==> src/rtl/axis_pkg.sv <==
// Shared AXI-Stream definitions: default payload width and pointer-width helper.
package axis_pkg;

    localparam int AXIS_TDATA_WIDTH_DEFAULT = 32;

    // One extra bit beyond the address lets full and empty be told apart.
    function automatic int ptr_width(int depth);
        return $clog2(depth) + 1;
    endfunction

endpackage

==> src/rtl/axis_fifo_mem.sv <==
// FIFO storage: DEPTH x TDATA_WIDTH registers, synchronous write, asynchronous read, no reset.
module axis_fifo_mem #(
    parameter int TDATA_WIDTH = 32,
    parameter int DEPTH       = 4
) (
    input  logic                     clk,
    input  logic                     we,
    input  logic [$clog2(DEPTH)-1:0] waddr,
    input  logic [TDATA_WIDTH-1:0]   wdata,
    input  logic [$clog2(DEPTH)-1:0] raddr,
    output logic [TDATA_WIDTH-1:0]   rdata
);

    logic [TDATA_WIDTH-1:0] mem_q [DEPTH];

    always_ff @(posedge clk) begin
        if (we) begin
            mem_q[waddr] <= wdata;
        end
    end

    assign rdata = mem_q[raddr];

endmodule

==> src/rtl/axis_fifo.sv <==
// First-word-fall-through AXI-Stream FIFO with synchronous flush.
// Define AXIS_FIFO_COUNT_EN to add the `count` occupancy output.
module axis_fifo
    import axis_pkg::*;
#(
    parameter int TDATA_WIDTH = AXIS_TDATA_WIDTH_DEFAULT,
    parameter int DEPTH       = 4
) (
    input  logic                   clk,
    input  logic                   rst,
    input  logic                   axis_sif_tvalid,
    input  logic [TDATA_WIDTH-1:0] axis_sif_tdata,
    output logic                   axis_sif_tready,
    output logic                   axis_mif_tvalid,
    output logic [TDATA_WIDTH-1:0] axis_mif_tdata,
    input  logic                   axis_mif_tready,
    input  logic                   invalidate
`ifdef AXIS_FIFO_COUNT_EN
    ,
    output logic [ptr_width(DEPTH)-1:0] count
`endif
);

    localparam int PW = ptr_width(DEPTH);
    localparam int AW = PW - 1;

    if (DEPTH < 2 || (DEPTH & (DEPTH - 1)) != 0) begin : g_bad_depth
        $error("axis_fifo: DEPTH must be a power of two and at least 2");
    end

    logic [PW-1:0] wr_ptr_q, wr_ptr_d;
    logic [PW-1:0] rd_ptr_q, rd_ptr_d;
    logic          full;
    logic          empty;
    logic          push;
    logic          pop;

    // Flags come only from registered pointers, so tready never sees mif.tready.
    always_comb begin
        empty           = (wr_ptr_q == rd_ptr_q);
        full            = (wr_ptr_q[AW] != rd_ptr_q[AW]) &&
                          (wr_ptr_q[AW-1:0] == rd_ptr_q[AW-1:0]);
        axis_sif_tready = !full && !rst;
        axis_mif_tvalid = !empty && !rst;
        push            = axis_sif_tvalid && axis_sif_tready;
        pop             = axis_mif_tvalid && axis_mif_tready;
    end

    // A flush wins over any same-cycle push or pop; the pushed beat is simply dropped.
    always_comb begin
        wr_ptr_d = wr_ptr_q + PW'(push);
        rd_ptr_d = rd_ptr_q + PW'(pop);
        if (invalidate) begin
            wr_ptr_d = '0;
            rd_ptr_d = '0;
        end
    end

    always_ff @(posedge clk) begin
        if (rst) begin
            wr_ptr_q <= '0;
            rd_ptr_q <= '0;
        end else begin
            wr_ptr_q <= wr_ptr_d;
            rd_ptr_q <= rd_ptr_d;
        end
    end

    axis_fifo_mem #(
        .TDATA_WIDTH(TDATA_WIDTH),
        .DEPTH      (DEPTH)
    ) u_mem (
        .clk  (clk),
        .we   (push),
        .waddr(wr_ptr_q[AW-1:0]),
        .wdata(axis_sif_tdata),
        .raddr(rd_ptr_q[AW-1:0]),
        .rdata(axis_mif_tdata)
    );

`ifdef AXIS_FIFO_COUNT_EN
    assign count = rst ? '0 : (wr_ptr_q - rd_ptr_q);
`endif

endmodule
==> config.mk <==
export PLATFORM = asap7
export DESIGN_NAME = axis_fifo
export DESIGN_NICKNAME = d
export VERILOG_FILES = /design/src/rtl/axis_pkg.sv /design/src/rtl/axis_fifo_mem.sv /design/src/rtl/axis_fifo.sv
export SDC_FILE = /design/constraint.sdc
export NUM_CORES = 1
export LEC_CHECK = 0
export ABC_AREA = 1
export BUFFER_PORTS_ARGS = -buffer_cell BUFx3_ASAP7_75t_R
export CELL_PAD_IN_SITES_DETAIL_PLACEMENT = 0
export CELL_PAD_IN_SITES_GLOBAL_PLACEMENT = 1
export CORE_MARGIN = 1
export CORE_UTILIZATION = 52
export CORNER = BC
export CTS_BUF_LIST = BUFx8_ASAP7_75t_R
export CTS_CLUSTER_SIZE = 16
export DETAILED_ROUTE_END_ITERATION = 10
export GPL_TIMING_DRIVEN = 0
export PLACE_DENSITY = 0.87
export REMOVE_ABC_BUFFERS = 1
export SETUP_SLACK_MARGIN = 10.0
export SKIP_LAST_GASP = 1
export SLEW_MARGIN = 10
export SYNTH_ARGS = -nofsm -noshare
export SYNTH_HDL_FRONTEND = slang
export SYNTH_SLANG_ARGS = --single-unit
export TNS_END_PERCENT = 10
==> constraint.sdc <==
# times in ps, capacitances in fF
create_clock -name clk -period 505 [get_ports clk]
set_clock_uncertainty 10 [all_clocks]
set_input_delay 101 -clock clk [delete_from_list [all_inputs] [get_ports clk]]
set_output_delay 101 -clock clk [all_outputs]
set_load 3 [all_outputs]
==> asap7_excerpts/config.mk <==
# Some lines of asap7/config.mk
# A value set with ?= is a default, which the design's own settings replace.
export DONT_USE_CELLS          = *x1p*_ASAP7* *xp*_ASAP7*
export DONT_USE_CELLS          += SDF* ICG*
export PLACE_DENSITY ?= 0.60
export MIN_ROUTING_LAYER       ?= M2
export MIN_CLK_ROUTING_LAYER   ?= M4
export MAX_ROUTING_LAYER       ?= M7
==> asap7_excerpts/tech.lef <==
# Some lines of asap7/lef/asap7_tech_1x_201209.lef
LAYER M1
  TYPE ROUTING ;
  DIRECTION VERTICAL ;
  PITCH 0.036 ;
  WIDTH 0.018 ;
END M1
LAYER M2
  TYPE ROUTING ;
  DIRECTION HORIZONTAL ;
  WIDTH 0.018 ;
  PITCH 0.045 0.036 ;
END M2
LAYER M3
  TYPE ROUTING ;
  DIRECTION VERTICAL ;
  PITCH 0.036 ;
  WIDTH 0.018 ;
END M3
LAYER M4
  TYPE ROUTING ;
  DIRECTION HORIZONTAL ;
  PITCH 0.048 ;
  WIDTH 0.024 ;
END M4
LAYER M5
  TYPE ROUTING ;
  DIRECTION VERTICAL ;
  PITCH 0.048 ;
  WIDTH 0.024 ;
END M5
LAYER M6
  TYPE ROUTING ;
  DIRECTION HORIZONTAL ;
  PITCH 0.064 ;
  WIDTH 0.032 ;
END M6
LAYER M7
  TYPE ROUTING ;
  DIRECTION VERTICAL ;
  PITCH 0.064 ;
  WIDTH 0.032 ;
  TYPE ROUTING ;
  DIRECTION VERTICAL ;
END M7
# Some lines of asap7/lef/asap7sc7p5t_28_R_1x_220121a.lef
SITE asap7sc7p5t
  CLASS CORE ;
  SIZE 0.054 BY 0.270 ;
END asap7sc7p5t
==> asap7_excerpts/setRC.tcl <==
# Some lines of asap7/setRC.tcl
# kohm/um and fF/um, for estimates until the routed wires are extracted.
set_layer_rc -layer M2 -resistance 4.62311E-02 -capacitance 1.84542E-01
set_layer_rc -layer M3 -resistance 3.63251E-02 -capacitance 1.53955E-01
set_layer_rc -layer M4 -resistance 2.03083E-02 -capacitance 1.89434E-01
set_layer_rc -layer M5 -resistance 1.93005E-02 -capacitance 1.71593E-01
set_layer_rc -layer M6 -resistance 1.18619E-02 -capacitance 1.76146E-01
set_layer_rc -layer M7 -resistance 1.25311E-02 -capacitance 1.47030E-01
set_wire_rc -signal -resistance 3.23151E-02 -capacitance 1.73323E-01
set_wire_rc -clock -resistance 5.13971E-02 -capacitance 1.44549E-01
==> asap7_excerpts/cells.lib <==
/* An excerpt, not the whole library; the values are those that the flow read. It holds, for a
   selection of cell families, the type with the most total area after synthesis of run 1. Some
   cells of the worst setup path after synthesis of run 1 are included. Some of that path's arcs
   have their delay table, in full. The other tables are samples, cut to their first index points.
   Units and nominal conditions, the same in each file, are given once. Everything else is left out.
   */
/* asap7/lib/NLDM/asap7sc7p5t_AO_RVT_FF_nldm_211120.lib.gz */
library (asap7sc7p5t_AO_RVT_FF_nldm_211120) {
  delay_model : table_lookup;
  capacitive_load_unit (1,ff);
  leakage_power_unit : "1pW";
  time_unit : "1ps";
  voltage_unit : "1V";
  input_threshold_pct_fall : 50;
  input_threshold_pct_rise : 50;
  nom_temperature : 0;
  nom_voltage : 0.77;
  output_threshold_pct_fall : 50;
  output_threshold_pct_rise : 50;
  slew_lower_threshold_pct_fall : 10;
  slew_lower_threshold_pct_rise : 10;
  slew_upper_threshold_pct_fall : 90;
  slew_upper_threshold_pct_rise : 90;
  operating_conditions (PVT_0P77V_0C) {
    process : 1;
    temperature : 0;
    voltage : 0.77;
  }
  lu_table_template (delay_template_7x7_x1) {
    variable_1 : input_net_transition;
    variable_2 : total_output_net_capacitance;
  }
  cell (AO21x1_ASAP7_75t_R) {
    area : 0.08748;
    leakage_power () {
      value : 82.0151;
    }
    pin (Y) {
      direction : output;
      function : "(A1 * A2) + (B)";
      timing () {
        related_pin : "A1";
        timing_sense : positive_unate;
        timing_type : combinational;
        cell_fall (delay_template_7x7_x1) {
          index_1 ("5, 10, 20, 40, 80, 160, 320");
          index_2 ("0.72, 1.44, 2.88, 5.76, 11.52, 23.04, 46.08");
          values ( \
            "14.2571, 16.4411, 20.2241, 27.1479, 40.5492, 67.1766, 120.356", \
            "15.7496, 17.9323, 21.7202, 28.649, 42.0583, 68.6894, 121.87", \
            "18.6259, 20.8265, 24.6215, 31.5558, 44.9752, 71.6158, 124.8", \
            "22.8343, 25.0844, 28.9883, 36.0342, 49.4996, 76.1285, 129.303", \
            "28.8652, 31.261, 35.103, 42.2648, 55.7363, 82.5066, 135.692", \
            "37.7409, 40.306, 44.4185, 51.5643, 65.0574, 91.8543, 145.171", \
            "51.3679, 54.197, 58.655, 65.942, 79.5256, 106.239, 159.547" \
          );
        }
      }
    }
    pin (A1) {
      direction : input;
      capacitance : 0.620008;
      rise_capacitance : 0.620008;
      fall_capacitance : 0.611597;
    }
    pin (A2) {
      direction : input;
      capacitance : 0.634173;
      rise_capacitance : 0.634173;
      fall_capacitance : 0.634001;
    }
    pin (B) {
      direction : input;
      capacitance : 0.634463;
      rise_capacitance : 0.626818;
      fall_capacitance : 0.634463;
    }
  }
}
/* asap7/lib/NLDM/asap7sc7p5t_INVBUF_RVT_FF_nldm_220122.lib.gz */
library (asap7sc7p5t_INVBUF_RVT_FF_nldm_211120) {
  lu_table_template (delay_template_7x7_x1) {
    variable_1 : input_net_transition;
    variable_2 : total_output_net_capacitance;
  }
  cell (BUFx2_ASAP7_75t_R) {
    area : 0.0729;
    leakage_power () {
      value : 86.9786;
    }
    pin (Y) {
      direction : output;
      function : "A";
      timing () {
        related_pin : "A";
        timing_sense : positive_unate;
        timing_type : combinational;
        cell_fall (delay_template_7x7_x1) {
          index_1 ("5, 10, 20, 40, 80, 160, 320");
          index_2 ("1.44, 2.88, 5.76, 11.52, 23.04, 46.08, 92.16");
          values ( \
            "13.3951, 15.6055, 19.421, 26.363, 39.8217, 66.6058, 120.096", \
            "15.033, 17.2451, 21.0313, 27.9712, 41.4448, 68.2199, 121.71", \
            "18.1586, 20.3794, 24.1683, 31.066, 44.5322, 71.325, 124.821", \
            "22.9131, 25.2633, 29.1814, 36.1697, 49.6531, 76.4239, 129.922", \
            "29.5341, 32.0679, 36.0939, 43.2757, 56.7233, 83.4518, 136.725", \
            "38.7051, 41.5085, 45.8997, 53.2235, 66.7106, 93.3994, 146.873", \
            "51.8613, 55.0698, 59.9474, 67.7138, 81.4166, 108.192, 161.789" \
          );
        }
      }
    }
    pin (A) {
      direction : input;
      capacitance : 0.577042;
      rise_capacitance : 0.577042;
      fall_capacitance : 0.576706;
    }
  }
  cell (INVx1_ASAP7_75t_R) {
    area : 0.04374;
    leakage_power () {
      value : 32.6162;
    }
    pin (Y) {
      direction : output;
      function : "!A";
    }
    pin (A) {
      direction : input;
      capacitance : 0.683716;
      rise_capacitance : 0.683678;
      fall_capacitance : 0.683716;
    }
  }
}
/* asap7/lib/NLDM/asap7sc7p5t_SIMPLE_RVT_FF_nldm_211120.lib.gz */
library (asap7sc7p5t_SIMPLE_RVT_FF_nldm_250407) {
  power_lut_template (power_template_7x7) {
    variable_1 : input_transition_time;
    variable_2 : total_output_net_capacitance;
  }
  cell (NAND2x1_ASAP7_75t_R) {
    area : 0.08748;
    cell_leakage_power : 73.0228;
    leakage_power () {
      value : 73.0228;
    }
    pin (Y) {
      direction : output;
      function : "(!A) + (!B)";
      internal_power () {
        related_pin : "B";
        rise_power (power_template_7x7) {
          index_1 ("5, 10, 20");
          index_2 ("0.72, 1.44");
          values ( \
            "0.258992, 0.283162", \
            "0.236216, 0.257186", \
            "0.228164, 0.240709" \
          );
        }
      }
    }
    pin (A) {
      direction : input;
      capacitance : 1.07898;
      rise_capacitance : 1.07898;
      fall_capacitance : 1.04531;
    }
    pin (B) {
      direction : input;
      capacitance : 1.08055;
      rise_capacitance : 1.07894;
      fall_capacitance : 1.08055;
    }
  }
}
/* asap7/lib/NLDM/asap7sc7p5t_SEQ_RVT_FF_nldm_220123.lib */
library (asap7sc7p5t_SEQ_RVT_FF_nldm_220123) {
  power_lut_template (passive_power_template_7x1) {
    variable_1 : input_transition_time;
  }
  cell (DFFHQNx1_ASAP7_75t_R) {
    area : 0.2916;
    leakage_power () {
      value : 150.698;
    }
    pin (QN) {
      direction : output;
      function : "IQN";
    }
    pin (CLK) {
      direction : input;
      capacitance : 0.52201;
      rise_capacitance : 0.517449;
      fall_capacitance : 0.52201;
      internal_power () {
        when : "(!D * !QN)";
        fall_power (passive_power_template_7x1) {
          index_1 ("5, 10, 20");
          values ( \
            "0.729938, 0.724046, 0.718802" \
          );
        }
      }
    }
    pin (D) {
      direction : input;
      capacitance : 0.62135;
      rise_capacitance : 0.62135;
      fall_capacitance : 0.619256;
    }
    ff (IQN,IQNN) {
      clocked_on : "CLK";
      next_state : "!D";
    }
  }
}
Word level (Yosys, flattened, before mapping). Memory sizes are Yosys's and may differ from the RTL's. A register that Yosys moved wholly into a read port is not among the register bits. Index checks and enable logic that the tools add are counted.

Memories: 1. Logic and storage cells: 20. Input bits: 37. RAM bits: 128. Output and inout bits: 34. Bits in registers: 6.

Memory list: u_mem.mem_q (words 4, width 32, read ports 1, clocked after memory_dff 1, wr ports 1, RTL line axis_fifo_mem.sv:14) `logic [TDATA_WIDTH-1:0] mem_q [DEPTH];`.

Reductions and logical operators: 9. Equality and inequality tests: 3. Add/sub/neg operators: 2. Multiplexer cells: 3.

Operators by type and width (number): $add 3x1->3 (2); $logic_and 1x1->1 (5); $eq 3x3->1 (1); $logic_not 1->1 (3); $eq 2x2->1 (1); $mux 1 (2); $mux 2 (1); $reduce_or 2->1 (1); $ne 1x1->1 (1).

Logic depth before layout (Yosys ltp). Gate-level depths: netlist of run 1.

Word-level depth: 7. Gate-level depth with buffers: 10. Mapped depth without buffers: 8.

Modules after synthesis. Synthesis of run 1 repeated with hierarchy kept, for this count alone.

Cells, all modules: 959. Area, all modules: 119.541 µm².

By module, submodules not included: axis_fifo_mem (cells an instance 910, area each 112.922 µm², times used 1); axis_fifo (cells an instance 49, area each 6.619 µm², times used 1).

Least setup slack after synthesis of run 1. No wires, ideal clock.

Path kind: reg-to-output. Start: register rd_ptr_q[0] (netlist name). End: output axis_mif_tdata[22]. Arrival time: 157.0 ps. Slack: 237.0 ps. Buffers on the path: 2. Cell stages (with the launch flop): 7. Cell sequence: DFFHQNx1 INVx1 BUFx2 BUFx2 AO21x1 AO21x1 NAND2x1.

RTL lines: to (decl) (RTL line axis_fifo.sv:15) `output logic [TDATA_WIDTH-1:0] axis_mif_tdata,`.

Use of the excerpt's cells after synthesis of run 1.
Instances and area: DFFHQNx1 (number 134, total area 39.074 µm²); NAND2x1 (number 296, total area 25.894 µm²); AO21x1 (number 193, total area 16.884 µm²); INVx1 (number 75, total area 3.280 µm²); BUFx2 (number 34, total area 2.479 µm²); other types (16) (number 115, total area 16.213 µm²); total (number 847, total area 103.824 µm²).

Worst setup path after synthesis of run 1, arc by arc. No wires, ideal clock.

Path kind: reg-to-output. Launch clock arrival: 0.0 ps.

Arcs: DFFHQNx1 (timing arc CLK->QN, edge in and out rise->rise, input transition 0.0 ps, fanout 5, load 4.61 fF, arc delay 46.5 ps, arrival at the output 46.5 ps); INVx1 (timing arc A->Y, edge in and out rise->fall, input transition 35.6 ps, fanout 3, load 1.73 fF, arc delay 13.5 ps, arrival at the output 59.9 ps); BUFx2 (timing arc A->Y, edge in and out fall->fall, input transition 16.6 ps, fanout 10, load 6.70 fF, arc delay 24.2 ps, arrival at the output 84.2 ps); BUFx2 (timing arc A->Y, edge in and out fall->fall, input transition 19.6 ps, fanout 10, load 6.12 fF, arc delay 24.5 ps, arrival at the output 108.6 ps); AO21x1 (timing arc A1->Y, edge in and out fall->fall, input transition 18.3 ps, fanout 1, load 0.63 fF, arc delay 17.9 ps, arrival at the output 126.5 ps); AO21x1 (timing arc B->Y, edge in and out fall->fall, input transition 7.0 ps, fanout 1, load 1.08 fF, arc delay 16.5 ps, arrival at the output 143.0 ps); NAND2x1 (timing arc B->Y, edge in and out fall->rise, input transition 9.1 ps, fanout 1, load 3.00 fF, arc delay 13.9 ps, arrival at the output 157.0 ps).

Arrival time: 157.0 ps. Data required time: 394.0 ps. Slack: 237.0 ps.

==> qor.csv, run 1 <==
stage,metric,value,unit
detailed_routing,number of routed nets with antenna violations,0,
power,maximum VDD drop,0.00287,V
clock_network,TritonCTS Buffers,17,
clock_network,CTS tree,done,
yosys,sequential area share after synthesis,0.376,
power,sequential power share,0.482,
worst_hold_path,hold path depth,2,
detailed_routing,DR vias/cell,6.43,
power,Switching Share,0.282,
final_layout,share of cells above drive strength 1,0.208,
final_layout,"commonest non-fill, non-tap cell in the layout",NAND2x1,
detailed_routing,vias,6474,
timing,slew margin rel.,0.255,
worst_setup_path,critical path startpoint category,register,
detailed_routing,drt drc,0,
final_layout,FF+latch area,39.1,µm²
die,CORE AREA,198,µm²
yosys,Synth Register Bits,134,
worst_setup_path,crit path DAT,361,ps
place,gpl congestion,0.521,
clock_network,cts hold-fix bufs,0,
detailed_routing,WL final,1.86,mm
clock_network,Clock Pin Slew Worst Setup and Hold Paths,13,ps
run_status,status,"complete, no violations",
yosys,Synth cell types,21,
place,post-place instance area,110,µm²
detailed_routing,M3 wire len,902,µm
power,Net Switching,298,µW
yosys,"Avg Cell Area, Syn",0.123,µm²
place,DP Wirelength,1.09,mm
final_layout,Diodes inserted,0,
grt,gr ovfl total,0,
final_layout,Multi-input gate area,56.5,µm²
clock_network,postcts setup bufs,0,
worst_setup_path,WS Path Type,register to output port,
worst_setup_path,worst path required time,394,ps
worst_setup_path,R2R Path Start,rd_ptr_q[1],
timing,max-slew violations,0,
yosys,"area leader, netlist",DFFHQNx1,
grt,GRT Resource Usage Total,0.0896,
final_layout,Layout Cells excl Fill,1007,
timing,Final Hold Fails,0,
place,placed insts,973,
yosys,Syn Inst Count,847,
die,Initial Util,0.525,
timing,final setup fails,0,
timing,Peak Freq,2.12,GHz
power,Leakage Power,78.6,nW
yosys,share of the synthesized area in the top cell type,0.376,
worst_hold_path,Hold EP,u_mem.mem_q[3][3],
clock_network,CTS Buffer Depth,2,
yosys,mapped cell area,104,µm²
detailed_routing,first-pass detailed-route iteration total,4,
worst_setup_path,CP Max Fanout,36,
timing,RSZ-0062 raised after global routing,false,
clock_network,H-tree Lvls,4,
power,Logic pwr share,0.200,
worst_setup_path,Worst Reg-to-Reg Cells,9,
final_layout,Final nets,927,
place,"worst slack, placed",-32.5,ps
worst_setup_path,R2R Setup Slk,116,ps
yosys,Syn. warnings,1,
die,Die Width,16.1,µm
detailed_routing,routed wl M4,119,µm
worst_hold_path,hold path startpoint,u_mem.mem_q[3][3],
final_layout,Layout area overhead,10.4,%
timing,crit path time final,472,ps
timing,slew of the pin with the lowest slew margin,238,ps
timing,fin worst setup slack,33.2,ps
clock_network,"Clk Latency, worst-skew pair",48,ps
grt,vias in the first global route,6072,
worst_hold_path,Worst Hold Class,register to register,
grt,largest net degree at the start of global routing,42,
clock_network,TritonCTS Sinks,134,
die,Die Ht,16.1,µm
power,Clock power frac,0.318,
die,num rows,52,
final_layout,most frequent cells in the layout,"NAND2x1, AO21x1, DFFHQNx1",
worst_setup_path,CP endpoint kind,output port,
detailed_routing,M2 Wirelength,792,µm
die,# IOs,71,
worst_setup_path,RR Endpoint,u_mem.mem_q[2][10],
clock_network,Root Buffer,BUFx8,
detailed_routing,WL/cell,1.85,µm
grt,first-pass GRT wire length,2.95,mm
die,die area,260,µm²
timing,Final period util,0.934,
run,MaxCap Viol Count,0,
final_layout,Fill cells,1091,
power,Pint,759,µW
final_layout,cell area after layout,115,µm²
power,Power Density,9220,nW/µm²
yosys,"top cells by area, synth","DFFHQNx1, NAND2x1, AO21x1",
place,IO Port Bufs,70,
detailed_routing,DR iter-0 viols,102,
## routing by layer
layer	track usage	share of wire
M3	0.178	0.49
M2	0.208	0.43
M7	0	0
M4	0.0270	0.064
M5	0.0238	0.024
M6	0	0
## worst max-delay path by stage
stage / start / endpoint / slack, ps
CTS: rd_ptr_q[1] / axis_mif_tdata[1] / -19
detailed placement: wr_ptr_q[1] / u_mem.mem_q[2][14] / -33
finish: rd_ptr_q[1] / axis_mif_tdata[1] / 33
global placement: rd_ptr_q[0] / axis_mif_tdata[13] / -184
global route: rd_ptr_q[1] / axis_mif_tdata[0] / 20
floorplan: rd_ptr_q[0] / axis_mif_tdata[31] / -14
## worst max-delay path, cell delays in order, from the launching register on
cell and delay [ps]:
DFFHQNx1 128, INVx2 93, AO21x1 32, AO21x1 17, NAND2x1 11, BUFx3 16
## cell usage after synthesis
master      n
BUFx6f      3
OAI21x1     4
BUFx2      34
INVx1      75
AND3x1      3
XOR2x1      2
DFFHQNx1  134
NAND2x2    63
BUFx3       9
NOR2x1      3
AO21x1    193
NAND2x1   296
AOI21x1     4
BUFx12f     3
BUFx4f      5
NAND3x1     4
XNOR2x2     2
NAND3x2     1
NOR2x2      5
NOR3x1      2
XOR2x2      2
## power by group through the flow
stage	Combinational, mW	Sequential, mW	Clock, mW
after global placement	0.210	0.522	0
final	0.211	0.509	0.336
after floorplan	0.159	0.520	0
after detailed placement	0.211	0.522	0
after global routing	0.222	0.512	0.352
after CTS	0.212	0.510	0.339
## layout make-up
type	count	area share
tap	104	0.0265
multi-input combinational	584	0.493
timing repair buffer	78	0.0736
sequential	134	0.341
clock inverter	14	0.00891
inverter	75	0.0290
clock buffer	18	0.0275
## stage by stage
stage	hold WS (ps)	setup TNS, ps	util	power, mW
3_5_place_dp	31.8	-1594	0.556	0.734
5_1_grt	32.8	0	0.579	1.09
6_report	32.0	0	0.579	1.06
4_1_cts	32.2	-544	0.577	1.06
3_3_place_gp	31.5	-9223	0.545	0.731
2_1_floorplan	30.8	-460	-	0.679
## flip-flops by register name (all words and copies together) (netlist names)
| name | flops |
|---|---|
| u_mem.mem_q | 128 |
| wr_ptr_q | 3 |
| rd_ptr_q | 3 |
## what timing repair did
item                       in CTS  in global routing
gates resized for setup         1                  1
setup endpoints to repair     128                 32
pin swaps                       0                  0
## logic make-up after synthesis
| family | after synthesis | share of synthesized area |
|---|---|---|
| compound gates | 201 | 0.172 |
| xor+xnor | 6 | 0.00955 |
| buf+inv | 129 | 0.0805 |
| flops | 134 | 0.376 |
| simple gates | 377 | 0.362 |
(Power assumes the default switching activity.)
==> inputs of run 2 (changes only) <==
- REMOVE_ABC_BUFFERS: 1 -> unset
==> run 2 against run 1 <==
Net effect:
- critical path depth is 2 higher
- clock power is 4% higher
- wire length is 6.7% higher
- combinational power hardly changed
- clock-buffer cell count is 1 higher
- flip-flop and latch count stayed put
- fmax is 34% higher
- design area is 2.4% higher
- non-clock buffer count is 46 higher
- setup slack better by 120 ps
- largest power group unchanged
==> qor.csv, run 2 (synthesized netlist as in run 1, its figures left out) <==
stage,metric,value,unit,change
final_layout,share of cells above drive strength 1,0.239,,was 0.208
timing,final setup fails,0,,unchanged
die,Die Ht,16.1,µm,unchanged
place,IO Port Bufs,70,,unchanged
die,# IOs,71,,unchanged
power,Leakage Power,80.6,nW,was 78.6 nW
die,Die Width,16.1,µm,unchanged
final_layout,most frequent cells in the layout,"NAND2x1, AO21x1, DFFHQNx1",,unchanged
timing,setup_tns,0,ps,unchanged
detailed_routing,M2 Wirelength,847,µm,was 792 µm
yosys,Synth Net Count,884,,
timing,slew margin rel.,0.739,,was 0.255
timing,Final period util,0.696,,was 0.934
timing,Final Hold Fails,0,,unchanged
detailed_routing,WL final,1.98,mm,was 1.86 mm
worst_setup_path,CP bufs+invs,4,,was 2
worst_setup_path,CP cell instances,INVx1 > BUFx2 > BUFx2 > AO21x1 > AO21x1 > NAND2x1 > BUFx3,,was INVx2 > AO21x1 > AO21x1 > NAND2x1 > BUFx3
timing,final hold slack,32.1,ps,was 32.0 ps
detailed_routing,vias,6648,,was 6474
worst_setup_path,worst path required time,394,ps,about the same
timing,RSZ-0062 raised after global routing,false,,unchanged
detailed_routing,M3 wire len,961,µm,was 902 µm
detailed_routing,drt drc,0,,unchanged
clock_network,CTS tree,done,,unchanged
grt,gr ovfl total,0,,unchanged
worst_setup_path,CP endpoint kind,output port,,unchanged
worst_hold_path,hold path startpoint,u_mem.mem_q[1][18],,was u_mem.mem_q[3][3]
detailed_routing,routed wl M4,123,µm,was 119 µm
worst_setup_path,largest delay contributor family on the critical path,buffers and inverters,,was flip-flops
run_status,status,"complete, no violations",,unchanged
clock_network,CTS Buffer Depth,2,,unchanged
final_layout,Top Registers,"u_mem.mem_q x128, rd_ptr_q x3, wr_ptr_q x3",,unchanged
die,num rows,52,,unchanged
power,Tot Pwr,1.07,mW,was 1.06 mW
grt,GRT Resource Usage Total,0.0947,,was 0.0896
worst_setup_path,delay of the slowest cell on the worst path,53,ps,was 128 ps
power,maximum VDD drop,0.00326,V,was 0.00287 V
worst_hold_path,Worst Hold Class,register to register,,unchanged
timing,Peak Freq,2.84,GHz,was 2.12 GHz
final_layout,Fill cells,1150,,was 1091
worst_setup_path,R2R Path Start,rd_ptr_q[1],,unchanged
grt,largest net degree at the start of global routing,17,,was 42
final_layout,"commonest non-fill, non-tap cell in the layout",NAND2x1,,unchanged
clock_network,TritonCTS Buffers,17,,unchanged
timing,crit path time final,352,ps,was 472 ps
final_layout,Final nets,973,,was 927
grt,vias in the first global route,6160,,was 6072
worst_setup_path,critical path startpoint category,register,,unchanged
clock_network,"Clk Latency, worst-skew pair",47,ps,was 48 ps
worst_setup_path,slowest CP cell,DFFHQNx1,,unchanged
detailed_routing,number of routed nets with antenna violations,0,,unchanged
die,CORE AREA,198,µm²,unchanged
final_layout,Layout area overhead,13.0,%,was 10.4%
power,Power Density,9130,nW/µm²,was 9220 nW/µm²
timing,slew of the pin with the lowest slew margin,83.4,ps,was 238 ps
final_layout,Diodes inserted,0,,unchanged
grt,first-pass GRT wire length,3.12,mm,was 2.95 mm
run,MaxCap Viol Count,0,,unchanged
final_layout,Top reg by flops,u_mem.mem_q,,unchanged
detailed_routing,WL/cell,1.88,µm,was 1.85 µm
timing,max-slew violations,0,,unchanged
worst_setup_path,WS Path Type,register to output port,,unchanged
place,DP Wirelength,1.37,mm,was 1.09 mm
clock_network,Clock Pin Slew Worst Setup and Hold Paths,12,ps,was 13 ps
worst_setup_path,CP Max Fanout,10,,was 36
final_layout,max reg flops,128,,unchanged
detailed_routing,DR iter-0 viols,109,,was 102
detailed_routing,DR vias/cell,6.31,,was 6.43
clock_network,Root Buffer,BUFx8,,unchanged
clock_network,postcts setup bufs,0,,unchanged
die,die area,260,µm²,unchanged
clock_network,TritonCTS Sinks,134,,unchanged
worst_setup_path,crit path DAT,241,ps,was 361 ps
detailed_routing,first-pass detailed-route iteration total,3,,was 4
die,Initial Util,0.525,,unchanged
clock_network,H-tree Lvls,4,,unchanged
clock_network,cts hold-fix bufs,0,,unchanged
place,gpl congestion,0.544,,was 0.521
worst_setup_path,Setup crit start,rd_ptr_q[0],,was rd_ptr_q[1]
clock_network,post-cts resize count,0,,was 1
==> run 2: changes by cell type in the layout (fill, tap and decap cells not counted), sizes merged <==
cell and delta:
INV -1, BUF +47
==> run 2: metrics by stage <==
stage	instances	utilization	instance area, µm²	setup WS, ps
floorplan	847	-	104	237
global placement	1021	0.571	113	207
detailed placement	1021	0.571	113	205
CTS	1053	0.593	117	151
global route	1053	0.593	117	142
finish	1053	0.593	117	153
==> run 2: path summary, 6_finish.rpt <==
kind	endpoint	slack, ps	cells past startpoint
max	axis_mif_tdata[23]	153	7
max reg2reg	u_mem.mem_q[2][25]	266	10
min reg2reg	u_mem.mem_q[1][18]	32	2
min	u_mem.mem_q[1][18]	32	2
==> run 2: cell type report <==
cell class / instances / area, µm² / share of cell area
flip-flops and latches: 134 / 39.1 / 0.333
plain buffers: 54 / 5.07 / 0.0433
well taps: 104 / 3.03 / 0.0259
repair buffers: 70 / 6.12 / 0.0522
clock buffers: 19 / 3.32 / 0.0283
clock inverters: 13 / 1.01 / 0.00858
inverters: 75 / 3.28 / 0.0280
multi-input cells: 584 / 56.4 / 0.481
==> run 2: worst min-delay path: stages, from the launching register on <==
cell and delay, ps:
DFFHQNx1 37, AO21x1 12, NAND2x1 5
==> run 2: routing by layer <==
| layer | GRT usage | share of wire |
|---|---|---|
| M5 | 0.0262 | 0.026 |
| M7 | 0 | 0 |
| M6 | 0 | 0 |
| M3 | 0.185 | 0.48 |
| M4 | 0.0233 | 0.062 |
| M2 | 0.227 | 0.43 |
==> run 2: power by group <==
part	switching (mW)	internal (mW)	leakage [nW]
Clock	0.166	0.182	3.59
Combinational	0.108	0.105	57.0
Sequential	0.0271	0.482	20.0
==> inputs of run 3 (changes only) <==
- CORE_UTILIZATION: 52 -> 44
- PLACE_DENSITY: 0.87 -> 0.79
- clock period: 505 -> 315 ps (I/O delays scaled with it)
==> run 3 against run 2 <==
Net effect:
- utilization is 8.4 points lower
- global-route usage decreased by 0.83 points
- largest cell class unchanged
- sequential power rose by 61%
- clock power up 61%
- clock-buffer cell count increased by 2
- non-clock buffer count unchanged
- critical path type unchanged
- highest routed layer unchanged
- design area is 0.27% higher
==> qor.csv, run 3 (synthesized netlist as in run 1, its figures left out) <==
stage,metric,value,unit,change
clock_network,cts hold-fix bufs,0,,unchanged
run,MaxCap Viol Count,0,,unchanged
worst_hold_path,hold path depth,3,,was 2
detailed_routing,routed wl M4,121,µm,was 123 µm
timing,Final period util,0.946,,
die,die area,301,µm²,was 260 µm²
grt,first-pass GRT wire length,3.25,mm,was 3.12 mm
timing,RSZ-0062 raised after global routing,true,,was false
worst_setup_path,WS Path Type,register to output port,,unchanged
timing,fin worst setup slack,17.1,ps,was 153 ps
place,"worst slack, placed",54.0,ps,was 205 ps
final_layout,max reg flops,128,,unchanged
power,sequential power share,0.475,,was 0.476
grt,vias in the first global route,6218,,was 6160
place,IO Port Bufs,70,,unchanged
power,Tot Pwr,1.72,mW,was 1.07 mW
power,Power Density,14600,nW/µm²,was 9130 nW/µm²
worst_setup_path,R2R Path Start,rd_ptr_q[1],,unchanged
grt,M4 GRT Util,0.0214,,was 0.0233
worst_hold_path,hold path startpoint,axis_sif_tdata[24],,was u_mem.mem_q[1][18]
timing,Peak Freq,3.36,GHz,
worst_setup_path,CP endpoint kind,output port,,unchanged
clock_network,TritonCTS Buffers,17,,unchanged
grt,gr ovfl total,0,,unchanged
power,maximum VDD drop,0.00466,V,was 0.00326 V
final_layout,"commonest non-fill, non-tap cell in the layout",NAND2x1,,unchanged
timing,slew margin rel.,0.754,,was 0.739
clock_network,Clock Pin Slew Worst Setup and Hold Paths,13,ps,was 12 ps
power,Clock power frac,0.326,,was 0.325
place,placed insts,1029,,was 1021
clock_network,Root Buffer,BUFx8,,unchanged
power,Logic pwr share,0.199,,about the same
final_layout,Layout area overhead,13.3,%,was 13.0%
final_layout,Diodes inserted,0,,unchanged
detailed_routing,vias,6707,,was 6648
timing,max-slew violations,0,,unchanged
die,Initial Util,0.449,,was 0.525
detailed_routing,drt drc,0,,unchanged
timing,Final Hold Fails,0,,unchanged
detailed_routing,number of routed nets with antenna violations,0,,unchanged
final_layout,most frequent cells in the layout,"NAND2x1, AO21x1, DFFHQNx1",,unchanged
grt,routing usage on M3,0.166,,was 0.185
grt,M2 usage,0.215,,was 0.227
final_layout,Finished Core Util,0.509,,was 0.593
die,num rows,56,,was 52
worst_setup_path,crit path DAT,225,ps,was 241 ps
die,Die Width,17.4,µm,was 16.1 µm
final_layout,Fill cells,1265,,was 1150
die,Die Ht,17.4,µm,was 16.1 µm
place,DP Wirelength,1.42,mm,was 1.37 mm
final_layout,Layout Cells excl Fill,1060,,was 1053
power,Switching Share,0.272,,was 0.282
detailed_routing,WL/cell,1.96,µm,was 1.88 µm
detailed_routing,first-pass detailed-route iteration total,4,,was 3
power,Net Switching,468,µW,was 302 µW
timing,crit path time final,298,ps,
detailed_routing,DR vias/cell,6.33,,was 6.31
grt,GRT Max-Usage Layer,M2,,unchanged
power,Leakage Power,80.8,nW,was 80.6 nW
worst_setup_path,Worst Reg-to-Reg Cells,10,,unchanged
timing,setup_tns,0,ps,unchanged
final_layout,Top reg by flops,u_mem.mem_q,,unchanged
run_status,status,"complete, no violations",,unchanged
detailed_routing,WL final,2.07,mm,was 1.98 mm
grt,largest net degree at the start of global routing,17,,unchanged
timing,slew of the pin with the lowest slew margin,78.8,ps,was 83.4 ps
worst_setup_path,worst path required time,242,ps,was 394 ps
final_layout,Top Registers,"u_mem.mem_q x128, rd_ptr_q x3, wr_ptr_q x3",,unchanged
clock_network,CTS Buffer Depth,2,,unchanged
grt,GRT Resource Usage Total,0.0864,,was 0.0947
worst_setup_path,Setup crit start,rd_ptr_q[0],,unchanged
clock_network,CTS tree,done,,unchanged
yosys,Synth Net Count,884,,unchanged
worst_setup_path,CP Max Fanout,10,,unchanged
worst_setup_path,critical path startpoint category,register,,unchanged
power,Pint,1.25,mW,was 769 µW
timing,final setup fails,0,,unchanged
die,# IOs,71,,unchanged
final_layout,share of cells above drive strength 1,0.241,,was 0.239
die,CORE AREA,231,µm²,was 198 µm²
place,gpl congestion,0.537,,was 0.544
clock_network,H-tree Lvls,4,,unchanged
worst_setup_path,R2R Setup Slk,71,ps,was 266 ps
detailed_routing,DR iter-0 viols,115,,was 109
clock_network,"Clk Latency, worst-skew pair",47,ps,about the same
clock_network,postcts setup bufs,0,,unchanged
clock_network,TritonCTS Sinks,134,,unchanged
worst_setup_path,RR Endpoint,u_mem.mem_q[2][18],,was u_mem.mem_q[2][25]
worst_hold_path,Hold EP,u_mem.mem_q[0][24],,was u_mem.mem_q[1][18]
detailed_routing,M3 wire len,983,µm,was 961 µm
final_layout,Final nets,973,,unchanged
detailed_routing,M2 Wirelength,929,µm,was 847 µm
worst_hold_path,Worst Hold Class,primary input to register,,was register to register
[run 3: changes by cell type in the layout (fill, tap and decap cells not counted)]
cell,change
DFFHQNx1,-1
INVx2,+2
INVx4,-1
DFFHQNx2,+1
BUFx2,-5
INVx3,+1
BUFx3,+5
INVx5,-4
BUFx8,+2
INVx1,-1
[run 3: how the worst max path moves through the flow]
stage / end / slack, ps / depth (start not counted)
6_report: axis_mif_tdata[13] / 17 / 6
5_1_grt: axis_mif_tdata[15] / 9 / 6
4_1_cts: axis_mif_tdata[17] / 11 / 7
3_5_place_dp: axis_mif_tdata[17] / 54 / 7
3_3_place_gp: axis_mif_tdata[17] / 54 / 7
2_1_floorplan: u_mem.mem_q[2][10] / 84 / 10
[run 3: critical path, stage by stage, from the launching register on]
cell and delay (ps):
DFFHQNx2 52, BUFx2 29, BUFx2 29, AO21x1 19, AO21x1 17, NAND2x1 12, BUFx3 16
[run 3: repair_timing]
action,in CTS,in global routing
pin swaps,0,0
resized for setup,2,4
setup endpoints to repair,10,28
[run 3: area by class of cell]
| type | instances | area, µm² | area share |
|---|---|---|---|
| multi-input cells | 584 | 56.4 | 0.479 |
| flip-flops and latches | 134 | 39.1 | 0.332 |
| repair buffers | 70 | 6.12 | 0.0521 |
| plain buffers | 54 | 5.15 | 0.0438 |
| clock buffers | 21 | 3.67 | 0.0312 |
| inverters | 75 | 3.28 | 0.0279 |
| well taps | 112 | 3.27 | 0.0278 |
| clock inverters | 10 | 0.656 | 0.00558 |
[run 3: metal layers]
| metal | vias to the layer above | share of wire |
|---|---|---|
| M7 | - | 0 |
| M6 | 0 | 0 |
| M5 | 0 | 0.018 |
| M4 | 51 | 0.058 |
| M3 | 253 | 0.47 |
| M2 | 3596 | 0.45 |
| M1 | 2807 | - |
[run 3: metrics by stage]
| stage | cell area [µm²] | hold slack [ps] |
|---|---|---|
| 6_report | 118 | 22.2 |
| 5_1_grt | 118 | 21.0 |
| 4_1_cts | 118 | 21.2 |
| 3_5_place_dp | 113 | 31.7 |
| 3_3_place_gp | 113 | 31.5 |
| 2_1_floorplan | 104 | 30.8 |
[run 3: power groups by stage]
| stage | sequential, mW | clock [mW] | combinational, mW |
|---|---|---|---|
| floorplan | 0.832 | 0 | 0.261 |
| global placement | 0.836 | 0 | 0.343 |
| detailed placement | 0.837 | 0 | 0.344 |
| CTS | 0.817 | 0.567 | 0.346 |
| global route | 0.821 | 0.586 | 0.361 |
| finish | 0.817 | 0.562 | 0.342 |
